$ cat src/rtl/calc_sequencer.sv
// calc_sequencer: three-operand signed add/subtract sequencer with overflow flag
// Ports:
//   clk        rising-edge clock
//   rst_n      asynchronous active-low reset
//   clr        synchronous sequence abort, overrides every other input
//   in_data    10-bit two's-complement operand
//   in_op      0 = add operand, 1 = subtract operand
//   in_valid   operand offered
//   in_ready   operand can be accepted (low only while a result is held)
//   out_data   [9:0] result, [10] overflow flag
//   out_valid  result presented
//   out_ready  downstream consumes result
//   count      operands accepted in the current sequence
// Build option: define CALC_SATURATE_EN to clamp overflowing results to 511 / -512
// instead of wrapping them to 10 bits.
module calc_sequencer (
  input  logic        clk,
  input  logic        rst_n,
  input  logic        clr,
  input  logic [9:0]  in_data,
  input  logic        in_op,
  input  logic        in_valid,
  output logic        in_ready,
  output logic [10:0] out_data,
  output logic        out_valid,
  input  logic        out_ready,
  output logic [1:0]  count
);
  typedef enum logic [1:0] {IDLE, ACC1, ACC2, DONE} state_t;
  state_t             state_q;
  logic signed [11:0] acc_q, opnd, sum_d;
  logic [10:0]        out_data_q;
  logic               out_valid_q, xfer, ovf;
  logic [1:0]         count_q;
  logic [9:0]         res_d;
  assign in_ready  = state_q != DONE;
  assign xfer      = in_valid && in_ready;
  assign out_data  = out_data_q;
  assign out_valid = out_valid_q;
  assign count     = count_q;
  // The first operand starts from zero, so a stale accumulator never leaks in.
  always_comb begin
    opnd  = {{2{in_data[9]}}, in_data};
    sum_d = (state_q == IDLE ? 12'sd0 : acc_q) + (in_op ? -opnd : opnd);
    ovf   = sum_d > 12'sd511 || sum_d < -12'sd512;
`ifdef CALC_SATURATE_EN
    res_d = ovf ? (sum_d[11] ? 10'h200 : 10'h1FF) : sum_d[9:0];
`else
    res_d = sum_d[9:0];
`endif
  end
  always_ff @(posedge clk or negedge rst_n) begin
    if (!rst_n) begin
      state_q     <= IDLE;
      acc_q       <= '0;
      count_q     <= '0;
      out_valid_q <= 1'b0;
      out_data_q  <= '0;
    end else if (clr) begin
      state_q     <= IDLE;
      acc_q       <= '0;
      count_q     <= '0;
      out_valid_q <= 1'b0;
    end else if (state_q == DONE) begin
      if (out_ready) begin
        state_q     <= IDLE;
        count_q     <= '0;
        out_valid_q <= 1'b0;
      end
    end else if (xfer) begin
      acc_q   <= sum_d;
      count_q <= count_q + 2'd1;
      state_q <= state_t'(state_q + 2'd1);
      if (state_q == ACC2) begin
        out_data_q  <= {ovf, res_d};
        out_valid_q <= 1'b1;
      end
    end
  end
endmodule
$ cat config.mk
export PLATFORM = ihp-sg13g2
export DESIGN_NAME = calc_sequencer
export DESIGN_NICKNAME = d
export VERILOG_FILES = /design/src/rtl/calc_sequencer.sv
export SDC_FILE = /design/constraint.sdc
export NUM_CORES = 1
export LEC_CHECK = 0
export BUFFER_PORTS_ARGS = -buffer_cell sg13g2_buf_2
export CAP_MARGIN = 20
export CORE_UTILIZATION = 40
export CTS_CLUSTER_DIAMETER = 80
export CTS_CLUSTER_SIZE = 7
export DETAILED_ROUTE_END_ITERATION = 6
export GPL_TIMING_DRIVEN = 0
export PLACE_DENSITY = 0.63
export SLEW_MARGIN = 20
export SYNTH_ARGS = -nofsm -noshare
export SYNTH_HDL_FRONTEND = slang
export SYNTH_SLANG_ARGS = --single-unit
$ cat constraint.sdc
create_clock -name clk -period 2.45 [get_ports clk]
set_input_delay 0.49 -clock clk [delete_from_list [all_inputs] [get_ports clk]]
set_output_delay 0.49 -clock clk [all_outputs]
set_load 0.03 [all_outputs]
## Yosys cells after proc, flatten, opt, wreduce, memory -nomap -nowiden

Cells that the tools add are included.

| word-level totals | value |
|---|---|
| bits in registers | 28 |
| bits of input ports | 16 |

| operators by class | value |
|---|---|
| bitwise logic cells | 2 |
| order comparisons | 2 |
| mux-type cells | 17 |
| eq/ne operators | 5 |
| $add $sub $neg | 4 |
| reduce and logical (&&, ||, !) cells | 10 |

Operator list:

| cell | number |
|---|---|
| $mux 12 | 5 |
| $mux 2 | 7 |
| $add 12x12->12 | 1 |
| $gt 12x10->1 const B | 1 |
| $lt 12x10->1 const B | 1 |
| $neg 10->12 | 1 |
| $reduce_bool 3->1 | 2 |
| $mux 1 | 5 |
| $add 2x1->2 const B | 2 |
| $eq 2x2->1 const B | 2 |
| $ne 2x2->1 const B | 2 |
| $reduce_and 2->1 | 2 |
| $reduce_and 4->1 | 1 |
| $ne 3x3->1 const B | 1 |
| $reduce_and 3->1 | 1 |
| $logic_not 2->1 | 1 |
| $not 1->1 | 2 |
| $reduce_bool 2->1 | 1 |
| $logic_and 1x1->1 | 1 |
| $logic_or 1x1->1 | 1 |

## Depth between registers and ports, before layout

Gate-level depths: netlist of the first run.

| logic depth | value |
|---|---|
| word-level depth | 6 |
| gate-level depth with buffers | 14 |
| gate-level depth less buffers | 10 |

## Least setup slack after synthesis of the first run

No wires, ideal clock.

| timing | value |
|---|---|
| kind | input-to-reg |
| from | input port in_data[2] |
| to | register out_data_q[10] (netlist: out_data[10]) |
| path buffers | 3 |
| slack | 0.181 ns |
| cell stages on the path | 13 |
| setup time | 0.134 ns |
| data required time | 2.316 ns |
| arrival time | 2.135 ns |
| path through | buf_8 or4_1 buf_4 o21ai_1 xnor2_1 inv_1 or2_1 a221oi_1 and2_1 buf_8 mux2_1 nor4_1 a221oi_1 |

| on the way | value |
|---|---|
| cells in the longest elaborated chain, start to end | 5 |

Ends and longest elaborated chain:

| item | line | text |
|---|---|---|
| start, declared | 20 | `input logic [9:0] in_data,` |
| $neg 10->12 | 44 | `sum_d = (state_q == IDLE ? 12'sd0 : acc_q) + (in_op ? -opnd : opnd);` |
| $mux 12 * | 44 |  |
| $add 12x12->12 * | 44 |  |
| $gt 12x10->1 / $lt 12x10->1 (equally long branches) | 45 | `ovf = sum_d > 12'sd511 \|\| sum_d < -12'sd512;` |
| $logic_or 1x1->1 * | 45 |  |
| end signal, assigned | 75 | `out_data_q <= {ovf, res_d};` |
| end, declared | 32 | `logic [10:0] out_data_q;` |

Every way passes the cells marked *; elsewhere a longest branch is shown, timed or not.
A chain may end at the register's enable or synchronous reset.

## Worst setup path in the final report of the first run

| timing | value |
|---|---|
| from | input port in_data[1] |
| to | register out_data_q[10] (netlist: out_data[10]) |

Same word-level chain as after synthesis.

==> flow_summary.json, run 1 <==
{
  "synth_nets": 405,
  "crit_family": "simple AND/OR/NAND/NOR gates",
  "drc_errors": 0,
  "layoutNonFillerInstCount": 467,
  "worstPathArrival_ns": 2.44,
  "tightest_slew_ns": 0.6329,
  "grt_max_degree": 9,
  "numCtsBuffers": 5,
  "seq_area_sq_mm": 0.001372,
  "syn2layout_area_growth_pct": 14.24,
  "ys_dominant_reg_cell": "dfrbpq_1",
  "first_iter_violations": 199,
  "power_density_mw_per_mm2": 242.5,
  "cp-end-kind": "flip-flop",
  "timing.final.ws_setup_ns": 0.07917,
  "drv_fanout": 0,
  "yosys-top-cells-area": "dfrbpq_1, a21oi_1, nand2_1, xnor2_1, o21ai_1",
  "period_share": 0.9677,
  "finalHoldViolations": 0,
  "synth.cell_area_sq_mm": 0.004930,
  "crit_chain": "buf_2 -> buf_8 -> buf_1 -> nor4_2 -> buf_2 -> nand4_1 -> a221oi_1 -> nor4_1 -> or2_1 -> a221oi_1 -> buf_2 -> and2_1 -> buf_8 -> mux2_1 -> nor4_1 -> a221oi_1",
  "seq_area_frac_synth": 0.2783,
  "postCtsHoldBufs": 0,
  "worst_path_max_delay_cell": "a221oi_1",
  "cts_buffer_depth": 2,
  "htree_levels": 2,
  "wl_microns": 10870,
  "initial_core_util": 0.4219,
  "port_buffers": 27,
  "final_cell_area_sq_mm": 0.005632,
  "post-route-util": 0.4820,
  "layout-drive-gt1-share": 0.1221,
  "dpl_cell_area_sq_mm": 0.005378,
  "cap_violations": 0,
  "yosys.cell_count.top_type": "nand2_1",
  "hold_ws_ns": 0.2888,
  "antenna_found_initial": 0,
  "dp_hpwl_microns": 8632,
  "multi_input_area_sq_mm": 0.003150,
  "grt_pass1_wl_microns": 17890,
  "grt-ovfl-total": 0,
  "detail-route-antenna-nets": 0,
  "tns_ns": 0,
  "grt_use_total": 0.07069,
  "dpl.cell_count": 444,
  "die_area_sq_mm": 0.02132,
  "yosysWarnings": 1,
  "dp_slack_ns": -0.4072,
  "synthDistinctLibCells": 30,
  "synthTopCellsByCount": "nand2_1, a21oi_1, nor2_1",
  "drt_first_pass_iters": 4,
  "clk_pin_slew_ns": 0.05,
  "start_kind": "primary input",
  "cts.sinks": 28,
  "rows": 28,
  "power.total_mw": 1.366,
  "finalSetupViolCount": 0,
  "die_h_microns": 146.0,
  "clock_latency_ns": 0.20,
  "cts-root-buf": "buf_4",
  "synth_top_area_share": 0.2783,
  "slew_viol_final": 0,
  "post-route-min-period_ns": 2.371,
  "syn_inst": 389,
  "rrSetupSlack_ns": 0.22,
  "syn_area_per_cell_sq_um": 12.67,
  "hold_class": "flip-flop to flip-flop",
  "antenna_cells": 0,
  "num_vias": 2972,
  "crit_path_max_incr_delay_ns": 0.18,
  "tritoncts": "built",
  "grt_pass1_vias": 2931,
  "p_leak_nw": 391.3,
  "nWellTaps": 0,
  "cp.required_ns": 2.52,
  "avgRoutedWirePerCell_microns": 23.27,
  "critPathBufInv": 6,
  "nets": 485,
  "gp_congestion": 0.4772,
  "irDropWorstVdd_mv": 2.681,
  "fill_cells": 771,
  "fin_skew_ns": 0.004013,
  "io_pins": 31,
  "die_w_microns": 146.0,
  "yosysTopAreaCell": "dfrbpq_1",
  "fmax_mhz": 421.8,
  "ys_seq_elements": 28,
  "cp_max_fo": 8,
  "critPathKind": "primary input to flip-flop",
  "via_per_inst": 6.364,
  "coreArea_sq_mm": 0.01168,
  "relSlewSlack": 0.7476,
  "status": "completed"
}
worst register-to-register path, stage delays in order, from the launching register on:
cell and delay (ns):
dfrbpq_1 0.19, buf_2 0.08, buf_1 0.19, nor2_1 0.08, buf_2 0.10, buf_2 0.13, nor2_1 0.15, o21ai_1 0.10
a221oi_1 0.14, a221oi_1 0.06, buf_2 0.13, nand3_1 0.05, buf_4 0.11, and2_1 0.10, buf_8 0.09, mux2_1 0.17
nor4_1 0.16, a221oi_1 0.10
metal layers:
layer   global-route usage  wire, microns  vias up
Metal5                   0              0        -
Metal4                   0            569        0
Metal3              0.1101           4825       85
Metal2              0.1814           5472     1348
Metal1                   -              -     1539
cells by family (layout without fill, tap and decap cells):
kind of cell           count (synthesis)  in the layout  share of synthesized area
AO/OA/AOI/OAI                         93             93                     0.1980
XOR/XNOR                              26             26                    0.07656
buffers and inverters                 50            128                    0.08429
flip-flops                            28             28                     0.2783
multiplexers                           6              6                    0.02208
AND/OR/NAND/NOR                      186            186                     0.3408
state kept, by name (all words and copies together), names as in the netlist:
name / count
acc_q: 12
out_valid: 1
count: 2
state_q: 2
out_data: 11
what timing repair did:
item	in CTS	in global routing
pin swaps	1	11
resized for setup	2	9
hold endpoints to repair	0	0
endpoints found under the setup margin	5	5
setup buffers	3	15
power by group:
| part | switching [mW] | internal [mW] |
|---|---|---|
| Combinational | 0.258 | 0.174 |
| Clock | 0.0969 | 0.0757 |
| Sequential | 0.0298 | 0.732 |
| Total | 0.385 | 0.981 |
layout by cell type, fill, tap and decap left out, types with 8 or more instances in the layout:
cell and instances:
nor3_1 12, o21ai_1 27, a21oi_1 33, and2_1 14
inv_1 19, dfrbpq_1 28, a221oi_1 13, a21o_1 12
nand3_1 13, nand4_1 14, buf_4 11, xor2_1 8
buf_2 39, or2_1 12, nor2b_1 15, nor2_1 31
xnor2_1 18, buf_1 55, nand2_1 40, nand2b_1 8
path summary, 6_finish.rpt:
path	cells past startpoint	start	end
max	16	in_data[1]	out_data[10]
min	2	out_data[1]	out_data[1]
max reg2reg	17	state_q[0]	out_data[10]
min reg2reg	2	out_data[1]	out_data[1]
max in group asynchronous	4	rst_n	state_q[0]
min in group asynchronous	2	rst_n	out_data[9]
final cells by class:
cell class	count	area share
flip-flops and latches	28	0.2436
plain buffers	31	0.05541
repair buffers	73	0.1105
inverters	19	0.01836
clock buffers	5	0.01289
multi-input cells	311	0.5593
(Power assumes the default switching activity.)
==> run 2: changes to the inputs <==
Settings changed: ABC_AREA set to 1, PLACE_DENSITY 0.63 to 0.65.
==> run 2 against run 1 <==
Sequential power is 5.8% higher. Final cell count shrank 40%. Synthesized cell count down 39%. Clock skew down 0.0010 ns. Core utilization is 1.0 points lower. Highest routed layer unchanged. Critical endpoint unchanged. Hold slack better by 0.0075 ns.
==> flow_summary.json, run 2 <==
{
  "status": "completed",
  "grt_pass1_vias": 1613,
  "num_vias": 1523,
  "slew_viol_final": 0,
  "critPathBufInv": 3,
  "detail-route-antenna-nets": 0,
  "synthDistinctLibCells": 24,
  "regMostFlops": "acc_q",
  "yosys.cell_count.top_type": "nand2_1",
  "cp.required_ns": 2.53,
  "fill_cells": 510,
  "crit_chain": "buf_2 -> nor2_2 -> nand3_1 -> o21ai_1 -> a21oi_2 -> a21oi_2 -> inv_2 -> a21oi_2 -> nand3_1 -> o21ai_1 -> o21ai_1 -> nor2b_2 -> inv_2 -> nand3_1 -> nand3_1 -> nand2_2 -> nand2_2 -> nand2_2 -> nand2_2",
  "tritoncts": "built",
  "io_pins": 31,
  "cp-end-kind": "flip-flop",
  "hold_class": "flip-flop to flip-flop",
  "first_iter_violations": 53,
  "final_common_cell": "nand2_1",
  "p_leak_nw": 271.2,
  "rsz0062_at_grt": "false",
  "htree_levels": 2,
  "crit_path_max_incr_delay_ns": 0.19,
  "antenna_found_initial": 0,
  "grt-ovfl-total": 0,
  "syn_area_per_cell_sq_um": 13.94,
  "postCtsHoldBufs": 0,
  "tns_ns": 0,
  "drt_first_pass_iters": 4,
  "r2r_cells": 21,
  "reg2reg_to": "out_data[10]",
  "cts_resized": 0,
  "crit_family": "compound AO/OA/AOI/OAI gates",
  "critPathKind": "primary input to flip-flop",
  "largest_register_ffs": 12,
  "synth.cell_area_sq_mm": 0.003319,
  "drv_fanout": 0,
  "route.metal4.wl_microns": 45,
  "synthTopCellsByCount": "nand2_1, inv_1, dfrbpq_1",
  "synth_top_area_share": 0.4133,
  "relSlewSlack": 0.8817,
  "port_buffers": 30,
  "finalHoldViolations": 0,
  "initial_core_util": 0.4207,
  "worstHoldEndpoint": "acc_q[5]",
  "dp_hpwl_microns": 4802,
  "rrSetupSlack_ns": 0.48,
  "die_h_microns": 126.1,
  "grt_pass1_wl_microns": 9856,
  "cts_buffer_depth": 2,
  "die_w_microns": 126.1,
  "yosysWarnings": 1,
  "gp_congestion": 0.4593,
  "fin_skew_ns": 0.002978,
  "rr_startpoint": "state_q[1]",
  "whs_path_depth": 2,
  "cap_violations": 0,
  "grt_use_total": 0.05558,
  "via_per_inst": 5.420,
  "fmax_mhz": 463.8,
  "finalSetupViolCount": 0,
  "nWellTaps": 0,
  "drc_errors": 0,
  "grt_max_degree": 9,
  "metal3RoutedLength_microns": 2654,
  "period_share": 0.8800,
  "worstPathArrival_ns": 2.24,
  "avgRoutedWirePerCell_microns": 20.94,
  "worst_path_max_delay_cell": "o21ai_1",
  "tightest_slew_ns": 0.2966,
  "metal2_length_microns": 3185,
  "layout-drive-gt1-share": 0.2313,
  "syn2layout_area_growth_pct": 12.14,
  "irDropWorstVdd_mv": 2.629,
  "die_area_sq_mm": 0.01590,
  "cp_max_fo": 4,
  "wl_microns": 5885,
  "yosys-top-cells-area": "dfrbpq_1, nand2_1, xnor2_1, o21ai_1, inv_1",
  "nets": 299,
  "clock_latency_ns": 0.20,
  "numCtsBuffers": 5,
  "ys_dominant_reg_cell": "dfrbpq_1",
  "cts_setup_buffers": 0,
  "ys_seq_elements": 28,
  "antenna_cells": 0,
  "power_density_mw_per_mm2": 372.2,
  "coreArea_sq_mm": 0.007887,
  "synth_nets": 254,
  "holdCritStartpoint": "acc_q[5]",
  "final_cell_mix": "nand2_1, buf_2, inv_1",
  "start_kind": "primary input",
  "seq_area_frac_synth": 0.4133,
  "syn_inst": 238,
  "rows": 23,
  "yosysTopAreaCell": "dfrbpq_1",
  "clk_pin_slew_ns": 0.05,
  "power.total_mw": 1.385,
  "cts-root-buf": "buf_4",
  "cts.sinks": 28,
  "post-route-min-period_ns": 2.156
}
==> run 2: worst min-delay path: stages (launching register included) <==
cell,delay (ns)
dfrbpq_1,0.19
nand2_1,0.04
o21ai_1,0.04
==> run 2: cell type report <==
class	instances	area (sq um)	area share
Inverter	36	214.1	0.05753
Timing Repair Buffer	38	330.2	0.08874
Multi-Input combinational cell	172	1700	0.4569
Buffer	2	32.66	0.008776
Sequential cell	28	1372	0.3686
Clock buffer	5	72.58	0.01950
==> run 2: logic make-up after synthesis <==
kind of cell	Yosys count	share of synthesized area
buffers and inverters	38	0.07436
xor gates and xnor gates	21	0.09185
DFF	28	0.4133
muxes	8	0.04374
and+or+nand+nor	110	0.2816
AOI/OAI and AO/OA	33	0.09513
==> run 2: routing by layer <==
metal   vias up  part of all wire  global-route usage
Metal2      646              0.54              0.1392
Metal5        -                 0                   0
Metal3       11              0.45             0.08906
Metal4        0            0.0076                   0
Metal1      866                 -                   -
==> run 2: where the power goes <==
part	switching, mW	total (mW)	internal [mW]
sequential	0.0331	0.806	0.773
combinational	0.249	0.405	0.157
clock	0.0974	0.173	0.0757
==> run 2: worst max-delay path by stage <==
stage	from	end	cells past startpoint	slack [ns]
after CTS	in_data[0]	out_data[10]	19	0.28
final	in_data[1]	out_data[10]	19	0.29
after global routing	in_data[0]	out_data[10]	19	0.07
after detailed placement	in_data[0]	out_data[10]	19	0.09
after floorplan	in_data[1]	out_data[10]	17	0.46
after global placement	in_data[1]	out_data[10]	19	0.14
==> run 2: stage by stage <==
stage | setup slack, ns | std cells | hold slack (ns) | util | instance area [sq um]
finish | 0.2939 | 281 | 0.2963 | 0.4718 | 3721
global route | 0.07133 | 281 | 0.3120 | 0.4718 | 3721
CTS | 0.2826 | 281 | 0.2983 | 0.4718 | 3721
detailed placement | 0.09119 | 276 | 0.2835 | 0.4626 | 3649
global placement | 0.1423 | 268 | 0.2793 | 0.4553 | 3591
floorplan | 0.4587 | 238 | 0.2656 | - | 3319
